File: src/rtl/mpu_common_pkg.sv
// Shared TileLink-UL channel types and helpers used by the MPU interconnect blocks.
package mpu_common;

  localparam int unsigned CORE_ID_WIDTH = 4;
  localparam int unsigned TL_AW         = 32;
  localparam int unsigned TL_DW         = 32;
  localparam int unsigned TL_MW         = TL_DW / 8;

  typedef struct packed {
    logic                     valid;
    logic [2:0]               opcode;
    logic [2:0]               param;
    logic [2:0]               size;
    logic [CORE_ID_WIDTH-1:0] source;
    logic [TL_AW-1:0]         address;
    logic [TL_MW-1:0]         mask;
    logic [TL_DW-1:0]         data;
  } tl_a_channel;

  typedef struct packed {
    logic [2:0]               opcode;
    logic [1:0]               param;
    logic [2:0]               size;
    logic [CORE_ID_WIDTH-1:0] source;
    logic                     denied;
    logic [TL_DW-1:0]         data;
    logic                     corrupt;
  } tl_d_channel;

  // Encode a one-hot vector (up to 16 entries) into a core index.
  function automatic logic [CORE_ID_WIDTH-1:0] onehot_to_id(input logic [15:0] oh);
    logic [CORE_ID_WIDTH-1:0] id;
    id = '0;
    for (int i = 0; i < 16; i++) begin
      if (oh[i]) id = id | CORE_ID_WIDTH'(i);
    end
    return id;
  endfunction

endpackage

File: src/rtl/arb_age_pick.sv
// Oldest-first selector: grants the eligible requester with the largest age,
// lowest index on ties.
module arb_age_pick #(
  parameter int unsigned NumReq   = 4,
  parameter int unsigned AgeWidth = 8
) (
  input  logic [NumReq-1:0]               elig_i,
  input  logic [NumReq-1:0][AgeWidth-1:0] age_i,
  output logic [NumReq-1:0]               gnt_o
);

  logic [AgeWidth-1:0] best_age;
  logic                found;

  // Strict '>' keeps the earlier (lower) index on equal ages.
  always_comb begin
    gnt_o    = '0;
    best_age = '0;
    found    = 1'b0;
    for (int i = 0; i < NumReq; i++) begin
      if (elig_i[i] && (!found || (age_i[i] > best_age))) begin
        gnt_o    = '0;
        gnt_o[i] = 1'b1;
        best_age = age_i[i];
        found    = 1'b1;
      end
    end
  end

endmodule

File: src/rtl/tl_arb_v2.sv
// Age-based TileLink-UL A-channel arbiter with per-core outstanding limits and
// a D-channel response demux back to the cores.
module tl_arb_v2
  import mpu_common::*;
#(
  parameter int unsigned NUM_CORES = 4,
  parameter int unsigned AGE_WIDTH = 8,
  parameter int unsigned MAX_OUTST = 2
) (
  input  logic                 clk,
  input  logic                 rst,
  input  tl_a_channel          req [NUM_CORES],
  output logic [NUM_CORES-1:0] ack,
  output tl_a_channel          win_req,
  input  logic                 a_ready,
  input  logic                 d_valid,
  input  tl_d_channel          resp,
  output logic                 d_ready,
  output tl_d_channel          c_resp [NUM_CORES],
  output logic [NUM_CORES-1:0] c_valid,
  input  logic [NUM_CORES-1:0] c_ready,
  output logic                 src_err
);

  localparam int unsigned OutstWidth = $clog2(MAX_OUTST + 1);

  tl_a_channel                         win_q, win_d;
  logic [AGE_WIDTH-1:0]                age_q   [NUM_CORES];
  logic [AGE_WIDTH-1:0]                age_d   [NUM_CORES];
  logic [OutstWidth-1:0]               outst_q [NUM_CORES];
  logic [OutstWidth-1:0]               outst_d [NUM_CORES];
  logic                                src_err_q, src_err_d;

  logic                                stage_free;
  logic                                src_ok;
  logic [NUM_CORES-1:0]                cand;
  logic [NUM_CORES-1:0]                gnt;
  logic [NUM_CORES-1:0]                d_done;
  logic [NUM_CORES-1:0][AGE_WIDTH-1:0] age_vec;

  // The slot is free when empty or when its current occupant leaves this cycle.
  assign stage_free = !win_q.valid || a_ready;

  always_comb begin
    for (int i = 0; i < NUM_CORES; i++) begin
      cand[i]    = stage_free && req[i].valid && (outst_q[i] < OutstWidth'(MAX_OUTST));
      age_vec[i] = age_q[i];
    end
  end

  arb_age_pick #(
    .NumReq   (NUM_CORES),
    .AgeWidth (AGE_WIDTH)
  ) u_pick (
    .elig_i (cand),
    .age_i  (age_vec),
    .gnt_o  (gnt)
  );

  assign ack = gnt & {NUM_CORES{~rst}};

  // Response demux; unmatched sources fall through with d_ready=1 and are dropped.
  assign src_ok = 32'(resp.source) < NUM_CORES;

  always_comb begin
    d_ready = 1'b1;
    c_valid = '0;
    for (int i = 0; i < NUM_CORES; i++) begin
      c_resp[i] = resp;
      if (resp.source == CORE_ID_WIDTH'(i)) begin
        c_valid[i] = d_valid;
        d_ready    = c_ready[i];
      end
    end
  end

  assign d_done = c_valid & c_ready;

  always_comb begin
    win_d = win_q;
    if (|gnt) begin
      for (int i = 0; i < NUM_CORES; i++) begin
        if (gnt[i]) win_d = req[i];
      end
      win_d.source = onehot_to_id(16'(gnt));
    end else if (a_ready) begin
      win_d.valid = 1'b0;
    end
  end

  always_comb begin
    for (int i = 0; i < NUM_CORES; i++) begin
      if (!req[i].valid || gnt[i]) begin
        age_d[i] = '0;
      end else if (age_q[i] != {AGE_WIDTH{1'b1}}) begin
        age_d[i] = age_q[i] + 1'b1;
      end else begin
        age_d[i] = age_q[i];
      end

      // Simultaneous issue and completion cancel out; completions never underflow.
      outst_d[i] = outst_q[i];
      if (gnt[i] && !d_done[i]) begin
        outst_d[i] = outst_q[i] + 1'b1;
      end else if (!gnt[i] && d_done[i] && (outst_q[i] != '0)) begin
        outst_d[i] = outst_q[i] - 1'b1;
      end
    end
  end

  assign src_err_d = src_err_q | (d_valid & ~src_ok);

  always_ff @(posedge clk or posedge rst) begin
    if (rst) begin
      win_q     <= '0;
      src_err_q <= 1'b0;
      for (int i = 0; i < NUM_CORES; i++) begin
        age_q[i]   <= '0;
        outst_q[i] <= '0;
      end
    end else begin
      win_q     <= win_d;
      src_err_q <= src_err_d;
      for (int i = 0; i < NUM_CORES; i++) begin
        age_q[i]   <= age_d[i];
        outst_q[i] <= outst_d[i];
      end
    end
  end

  assign win_req = win_q;
  assign src_err = src_err_q;

endmodule

File: config.mk
export PLATFORM = asap7
export DESIGN_NAME = tl_arb_v2
export DESIGN_NICKNAME = d
export VERILOG_FILES = /design/src/rtl/mpu_common_pkg.sv /design/src/rtl/arb_age_pick.sv /design/src/rtl/tl_arb_v2.sv
export SDC_FILE = /design/constraint.sdc
export NUM_CORES = 1
export LEC_CHECK = 0
export CORE_AREA = 0.5 0.5 22 22.2
export CORNER = BC
export DETAILED_ROUTE_END_ITERATION = 8
export DIE_AREA = 0 0 22.5 22.7
export DONT_BUFFER_PORTS = 1
export SYNTH_ARGS = -nofsm -noshare
export SYNTH_HDL_FRONTEND = slang
export SYNTH_SLANG_ARGS = --single-unit
export TNS_END_PERCENT = 30
File: constraint.sdc
# times in ps, capacitances in fF
create_clock -name clk -period 1360 [get_ports clk]
set_input_delay 204 -clock clk [delete_from_list [all_inputs] [get_ports clk]]
set_output_delay 204 -clock clk [all_outputs]
set_load 1 [all_outputs]
==> flow_summary.toml, run 1 <==
[run_status]
status = "finished with violations"
violations = "max-slew violations"

[sta]
setup_violations = 0
fin_crit_sh_pct = 84.4
setup_tns_ps = 0
hold_viol_final = 0
clock_skew_ps = 5.30
relSlewSlack_pct = -2.97
fin_crit_ps = 1148
drv_slew = 18
fmax_mhz = 871
whs_ps = 37.6
tightest_slew_ps = 330
grt_setup_unrepaired = "no"

[critical_path]
critPathBufInv = 1
timing.critical_path.mode_cell = "OA211x2"
worst-setup-path-type = "primary input to output port"
arrival_ps = 944
crit_path_cell_trace = "OA211x2 > OA211x2 > AO32x1 > OR2x2 > AO221x2 > NAND2x2 > AO21x1 > XNOR2x2 > OR5x1 > OA31x2 > BUFx3 > AO22x1 > AND4x1 > AND5x2 > AO31x2 > AO21x2 > AND3x1"
required_ps = 1156
cp-start-kind = "primary input"
end_kind = "output port"
slowest_delay_ps = 62
path_max_fanout = 53
path_delay_family = "compound AO/OA/AOI/OAI gates"
slowest_stage = "OA31x2"

[layout]
final_core_util_pct = 36.3
layout.nets = 1693
final_common_cell = "AND3x1"
fillers = 2276
fin_cells = 1484
antenna_cells = 0
drive_gt1_share_pct = 24.5
final_cell_mix = "357 x AND3x1, 122 x INVx1, 121 x DFFASRHQNx1, 121 x TIEHIx1, 97 x OA21x2"
area.growth.synth_to_final_pct = -3.90

[clock_network]
cts_tree = "built"
insertion_delay_ps = 62
htreeDepth = 4
numCtsBuffers = 17
clock-sinks = 121
cts_hold_buf = 0
cts_setup_buffers = 0
clockBufferDepth = 2
cts_root_buffer = "BUFx8"
cts_resized = 0
path_clk_slew_ps = 9

[yosys]
ys_async_sr_fraction_pct = 100
synth.top_cell.area_share_pct = 26.2
yosys_warnings = 1
yosysUniqueCellTypes = 45
yosysTopAreaCell = "DFFASRHQNx1"
syn_area_um2 = 175
synth_area_per_cell_um2 = 0.117
ys_ff_latch = 121
postSynthCellCount = 1499
ys_seq_area_share_pct = 26.2
synth_area_leaders = "DFFASRHQNx1 26%, AND3x1 18%, BUFx2 13%"
synthFlopType = "DFFASRHQNx1"

[grt]
grt_pass1_vias = 12400
overflow = 0
track_usage_pct = 11.7
grt_max_degree = 121
grt_pass1_wl_mm = 7.44

[power]
p_per_area_nw_per_um2 = 6310
vdd_drop_max_mv = 2.93
p_leak_nw = 88.0

[floorplanning]
die_y_um = 22.7
rows = 80
initial_core_util_pct = 37.7
core_um2 = 463
ios = 658
die_w_um = 22.5
dieArea_um2 = 511

[detailed_routing]
viasPerCell = 9.69
vias = 14400
drt_iter0_markers = 656
antenna_left = 0
drtPass1Iterations = 5
avgRoutedWirePerCell_um = 3.51
drcViolationCount = 0
totalWireLength_mm = 5.21

[place]
dp_hpwl_mm = 3.54
placed_cells = 1451
gp_congestion = 0.560
portBuffers = 0

[job]
cap_violations = 0

[min_path]
hold_class = "flop to flop"
==> layer usage <==
metal  share of wire (%)  up-vias  routed length [um]  track usage (%)
M6                   2.1        4                 111             2.42
M1                     -     4816                   -                -
M7                     0        -                   0                0
M3                    42     1538                2180             20.7
M4                    19      408                 989             6.90
M5                   7.2      150                 376             4.20
M2                    30     7470                1550             25.1
==> path summary, 6_finish.rpt <==
path | end | cells after the start | startpoint | slack, ps
min in group asynchronous | age_q[12] | 1 | rst | 143
min reg2reg | src_err | 1 | src_err | 38
max reg2reg | win_req[39] | 20 | outst_q[7] | 348
max in group asynchronous | win_req[43] | 2 | rst | 1105
min | src_err | 1 | src_err | 38
max | ack[0] | 17 | req[327] | 212
==> report_power, final <==
group,switching (mW),leakage (nW),internal [mW]
Clock,0.0717,6.77,0.135
Combinational,0.327,67.5,0.289
Sequential,0.0279,13.8,0.209
Total,0.426,88.0,0.633
==> synth_stat cells (3+ instances only) <==
library cell  count
AOI21x1          11
AND2x2           27
OR3x1            24
BUFx3            16
BUFx6f            6
XNOR2x2          16
AO31x2            3
AO221x1          86
OR2x2            19
DFFASRHQNx1     121
OAI21x1          22
AOI221x1          3
OA33x2           78
AND3x1          359
NOR2x1           19
AO211x2           4
OR4x1             5
NAND3x1           4
BUFx4f            3
AND4x1           14
INVx1           123
AOI211x1          5
OA211x2          16
AOI22x1           5
BUFx2           316
NAND2x1          42
AO21x1           27
AO22x1            3
OA21x2           97
AO32x1            4
OR5x1             3
==> sequential cells by signal, summed over array words and instances, names as in the netlist <==
signal	cells
win_req	80
age_q	32
src_err	1
outst_q	8
==> kinds of logic (layout without fill, tap and decap cells) <==
logic type	count (synthesis)	count (layout)	share of synthesized area, %
buf+inv	464	168	17.8
flops	121	121	26.2
other cells	2	123	0.0501
xor+xnor	19	19	1.76
simple gates	521	521	26.8
fa+ha+maj	2	2	0.150
compound gates	370	370	27.2
==> layout make-up <==
class	count	area [um^2]	area share, %
repair buffers	13	1.43	0.851
flip-flops and latches	121	45.9	27.3
tie cells	123	5.38	3.20
inverters	123	5.41	3.22
clock buffers	23	6.27	3.73
well taps	160	4.67	2.78
clock inverters	9	0.758	0.451
multi-input cells	912	98.2	58.5
==> metrics by stage <==
step / power (mW) / cell area (um^2) / worst slack (ps)
3_3_place_gp: 0.848 / 161 / 264
3_5_place_dp: 0.851 / 161 / 258
5_1_grt: 1.09 / 168 / 190
6_report: 1.06 / 168 / 212
4_1_cts: 1.06 / 168 / 259
2_1_floorplan: 0.815 / 180 / 465
No activity file was read; power rests on OpenSTA's default activity.
==> run 2: changes to the inputs <==
--- a/config.mk
+++ b/config.mk
@@ -5,10 +5,10 @@
 export SDC_FILE = /design/constraint.sdc
 export NUM_CORES = 1
 export LEC_CHECK = 0
-export CORE_AREA = 0.5 0.5 22 22.2
+export CORE_AREA = 0.5 0.5 21.8 22
 export CORNER = BC
 export DETAILED_ROUTE_END_ITERATION = 8
-export DIE_AREA = 0 0 22.5 22.7
+export DIE_AREA = 0 0 22.3 22.5
 export DONT_BUFFER_PORTS = 1
 export SYNTH_ARGS = -nofsm -noshare
 export SYNTH_HDL_FRONTEND = slang
==> constraint.sdc (replaced) <==
# times in ps, capacitances in fF
create_clock -name clk -period 970 [get_ports clk]
set_input_delay 145.5 -clock clk [delete_from_list [all_inputs] [get_ports clk]]
set_output_delay 145.5 -clock clk [all_outputs]
set_load 1 [all_outputs]
==> flow_summary.toml, run 2 (synthesis results as in run 1) <==
[run_status]
status = "completed"

[clock_network]
insertion_delay_ps = 62
path_clk_slew_ps = 10
clock-sinks = 121
cts_resized = 0
cts_setup_buffers = 0
cts_hold_buf = 0
clockBufferDepth = 2
numCtsBuffers = 17
cts_root_buffer = "BUFx8"
cts_tree = "built"
htreeDepth = 4

[detailed_routing]
totalWireLength_mm = 5.26
vias = 14400
drt_iter0_markers = 655
drtPass1Iterations = 4
viasPerCell = 9.70
antenna_left = 0
drcViolationCount = 0
avgRoutedWirePerCell_um = 3.54

[floorplanning]
rows = 79
ios = 658
initial_core_util_pct = 38.6
die_y_um = 22.5
dieArea_um2 = 502
core_um2 = 453
die_w_um = 22.3

[layout]
final_core_util_pct = 37.3
drive_gt1_share_pct = 24.7
antenna_cells = 0
final_common_cell = "AND3x1"
largest_reg_flops = 80
stdcell_area_um2 = 169
fillers = 2222
layout.nets = 1697
fin_cells = 1486
area.growth.synth_to_final_pct = -3.53
final_cell_mix = "357 x AND3x1, 122 x INVx1, 121 x DFFASRHQNx1, 121 x TIEHIx1, 97 x OA21x2"

[place]
gp_congestion = 0.576
portBuffers = 0
pre_cts_slack_ps = 125
dp_hpwl_mm = 3.63
dpl_cell_area_um2 = 161
placed_cells = 1453

[critical_path]
r2r-start = "outst_q[7]"
reg2regPathDepth = 20
worst-setup-path-type = "primary input to output port"
critPathLaunch = "req[327]"
required_ps = 825
path_max_fanout = 24
end_kind = "output port"
arrival_ps = 703
cp-start-kind = "primary input"

[power]
vdd_drop_max_mv = 2.90
p_total_mw = 1.50
p_leak_nw = 89.2
p_per_area_nw_per_um2 = 8910

[grt]
grt_max_degree = 175
overflow = 0
grt_pass1_vias = 12200
grt_pass1_wl_mm = 7.52
track_usage_pct = 12.0

[min_path]
hp-start = "src_err"
whs_path_depth = 1
hold_class = "flop to flop"

[sta]
setup_violations = 0
fmax_mhz = 1180
setup_tns_ps = 0
setup_ws_ps = 122
drv_slew = 0
whs_ps = 37.6
clock_skew_ps = 5.31
grt_setup_unrepaired = "no"
hold_viol_final = 0
fin_crit_ps = 848
relSlewSlack_pct = 2.08
tightest_slew_ps = 313
fin_crit_sh_pct = 87.5

[job]
cap_violations = 0
## run 2: changes by cell type in the layout (fill, tap and decap cells not counted)
| cell | previous run | this run |
|---|---|---|
| INVx5 | 2 | 6 |
| BUFx2 | 2 | 0 |
| INVx4 | 3 | 4 |
| INVx3 | 5 | 2 |
| BUFx6f | 1 | 5 |
## run 2: area by class of cell
class,count,area [um^2],area share (%)
repair buffers,17,2.01,1.19
well taps,158,4.61,2.73
clock inverters,11,1.04,0.614
flip-flops and latches,121,45.9,27.2
clock buffers,21,6.12,3.63
inverters,123,5.41,3.21
multi-input cells,912,98.2,58.2
tie cells,123,5.38,3.19
## run 2: path summary, 6_finish.rpt
check	endpoint	slack, ps
setup / recovery	ack[2]	122
hold / removal	src_err	38
setup reg to reg	win_req[60]	150
hold reg to reg	src_err	38
max in group asynchronous	win_req[13]	769
min in group asynchronous	age_q[23]	88
## run 2: critical path, cell delays in order
cell and delay [ps]:
OA211x2 44, OA211x2 42, AO32x1 24, OR2x2 19
AO221x2 40, NAND2x2 35, AO21x1 40, AND4x1 30
AOI221x1 20, AO221x2 57, BUFx3 35, OA211x2 32
OR4x1 34, NOR3x1 20, NAND2x2 10, OA221x2 43
NOR2x1 14
## run 2: power by group
part | leakage, nW | switching (mW) | internal [mW]
Combinational | 68.4 | 0.462 | 0.414
Sequential | 13.8 | 0.0391 | 0.293
Clock | 6.93 | 0.105 | 0.188
## run 2: per-layer routing
layer | GRT usage [%] | up-vias | wire, um
M2 | 25.5 | 7597 | 1610
M7 | 0 | - | 0
M3 | 20.8 | 1401 | 2220
M5 | 5.22 | 129 | 401
M1 | - | 4823 | -
M4 | 7.48 | 453 | 959
M6 | 1.61 | 6 | 72
==> run 3: changes to the inputs <==
--- a/config.mk
+++ b/config.mk
@@ -5,12 +5,14 @@
 export SDC_FILE = /design/constraint.sdc
 export NUM_CORES = 1
 export LEC_CHECK = 0
-export CORE_AREA = 0.5 0.5 21.8 22
+export CORE_AREA = 0.5 0.5 22.1 22.3
 export CORNER = BC
 export DETAILED_ROUTE_END_ITERATION = 8
-export DIE_AREA = 0 0 22.3 22.5
+export DIE_AREA = 0 0 22.6 22.8
 export DONT_BUFFER_PORTS = 1
 export SYNTH_ARGS = -nofsm -noshare
 export SYNTH_HDL_FRONTEND = slang
+export SYNTH_HIERARCHICAL = 1
+export SYNTH_MINIMUM_KEEP_SIZE = 0
 export SYNTH_SLANG_ARGS = --single-unit
 export TNS_END_PERCENT = 30
==> flow_summary.toml, run 3 <==
[place]
pre_cts_slack_ps = 95.6
gp_congestion = 0.622
dp_hpwl_mm = 3.12
dpl_cell_area_um2 = 147
portBuffers = 0

[floorplanning]
rows = 80
core_um2 = 465
initial_core_util_pct = 33.7
dieArea_um2 = 515
die_y_um = 22.8
ios = 658
die_w_um = 22.6

[clock_network]
htreeDepth = 4
cts_root_buffer = "BUFx8"
cts_tree = "built"
clockBufferDepth = 2
cts_setup_buffers = 0
cts_hold_buf = 0
numCtsBuffers = 17
insertion_delay_ps = 62
clock-sinks = 121
path_clk_slew_ps = 9
cts_resized = 0

[detailed_routing]
vias = 11700
m3WireLength_mm = 1.73
avgRoutedWirePerCell_um = 2.99
antenna_left = 0
drtPass1Iterations = 4
totalWireLength_mm = 4.00
viasPerCell = 8.72
drcViolationCount = 0
dr_wl_m4_um = 552
wl_m2_mm = 1.38
drt_iter0_markers = 411

[yosys]
yosysMostFrequentCell = "BUFx2"
synthFlopType = "DFFASRHQNx1"
syn_area_um2 = 157
yosys_warnings = 33
synth_area_leaders = "DFFASRHQNx1 29%, BUFx2 11%, AO221x1 4.6%"
ys_ff_latch = 121
ys_async_sr_fraction_pct = 100
synth.top_cell.area_share_pct = 29.2
postSynthCellCount = 1278
ys_seq_area_share_pct = 29.2
yosysUniqueCellTypes = 53
yosysTopAreaCell = "DFFASRHQNx1"
synth_commonest_cells = "244 x BUFx2, 159 x INVx1, 121 x DFFASRHQNx1"
synth_area_per_cell_um2 = 0.123

[critical_path]
worst-setup-path-type = "primary input to output port"
cp-start-kind = "primary input"
end_kind = "output port"
critPathLaunch = "a_ready"
required_ps = 825
arrival_ps = 748
r2r-start = "win_req[81]"
path_max_fanout = 21

[layout]
drive_gt1_share_pct = 23.0
fillers = 2149
layout.nets = 1548
stdcell_area_um2 = 154
final_common_cell = "INVx1"
antenna_cells = 0
final_cell_mix = "158 x INVx1, 121 x DFFASRHQNx1, 121 x TIEHIx1"
largest_reg_flops = 80
area.growth.synth_to_final_pct = -1.91

[sta]
setup_ws_ps = 76.4
grt_setup_unrepaired = "no"
fmax_mhz = 1120
fin_crit_sh_pct = 92.1
setup_tns_ps = 0
clock_skew_ps = 8.38
hold_viol_final = 0
whs_ps = 38.6
tightest_slew_ps = 257
drv_slew = 0
setup_violations = 0
relSlewSlack_pct = 19.6
fin_crit_ps = 894

[power]
vdd_drop_max_mv = 4.08
p_per_area_nw_per_um2 = 11700
p_total_mw = 1.79
p_leak_nw = 78.3

[job]
cap_violations = 0

[min_path]
hold_class = "flop to flop"
hp-start = "win_req[13]"

[grt]
grt_pass1_vias = 10700
overflow = 0
track_usage_pct = 9.04
grt_max_degree = 80
grt_pass1_wl_mm = 5.92

[run_status]
status = "completed"
[run 3: area by class of cell]
class	instances	area, um^2	area share (%)
clock buffers	20	5.89	3.83
repair buffers	18	1.69	1.10
inverters	164	7.29	4.74
well taps	160	4.67	3.03
flip-flops and latches	121	45.9	29.8
multi-input cells	721	82.0	53.3
clock inverters	12	1.06	0.692
tie cells	123	5.38	3.50
[run 3: logic make-up (layout without fill, tap and decap cells)]
| logic type | after synthesis | in the layout | share of synthesized area (%) |
|---|---|---|---|
| AO/OA/AOI/OAI | 440 | 440 | 34.5 |
| XOR/XNOR | 20 | 20 | 2.06 |
| adder cells (fa/ha/maj) | 5 | 5 | 0.418 |
| buffers and inverters | 434 | 214 | 18.5 |
| flip-flops | 121 | 121 | 29.2 |
| other | 2 | 123 | 0.0558 |
| AND/OR/NAND/NOR | 256 | 256 | 15.2 |
[run 3: metal layers]
| metal | vias to the layer above | GRT usage (%) |
|---|---|---|
| M7 | - | 0 |
| M3 | 1047 | 16.3 |
| M6 | 2 | 0.848 |
| M5 | 100 | 4.00 |
| M4 | 452 | 4.92 |
| M1 | 3971 | - |
| M2 | 6104 | 19.2 |
[run 3: worst max-delay path, cell delays in order]
cell and delay (ps):
OR2x2 20, AND3x1 34, BUFx3 32, NAND2x1 26, AOI21x1 10, AO221x1 29
AO31x2 21, AO221x1 49, AO32x1 44, XNOR2x2 22, OR5x1 33, OA31x2 33
NAND2x2 33, AOI211x1 26, OR5x1 40, AO221x1 24, AO221x2 30, NAND2x2 15
BUFx3 33, AND2x2 22
[run 3: where the power goes]
part           switching (mW)  internal [mW]  total [mW]
sequential             0.0496          0.314       0.363
clock                   0.101          0.181       0.282
combinational           0.631          0.518        1.15
total                   0.781           1.01        1.79
[run 3: worst paths after layout]
path | to | slack [ps] | cells past startpoint
max | ack[3] | 76 | 20
min | win_req[13] | 39 | 1
max reg2reg | win_req[7] | 180 | 23
min reg2reg | win_req[13] | 39 | 1
max in group asynchronous | win_req[33] | 699 | 2
min in group asynchronous | win_req[35] | 82 | 1
[run 3: per-stage QoR]
stage | std cells | utilization, %
floorplan | 1399 | -
global placement | 1307 | 31.6
detailed placement | 1307 | 31.6
CTS | 1339 | 33.1
global route | 1339 | 33.1
finish | 1339 | 33.1
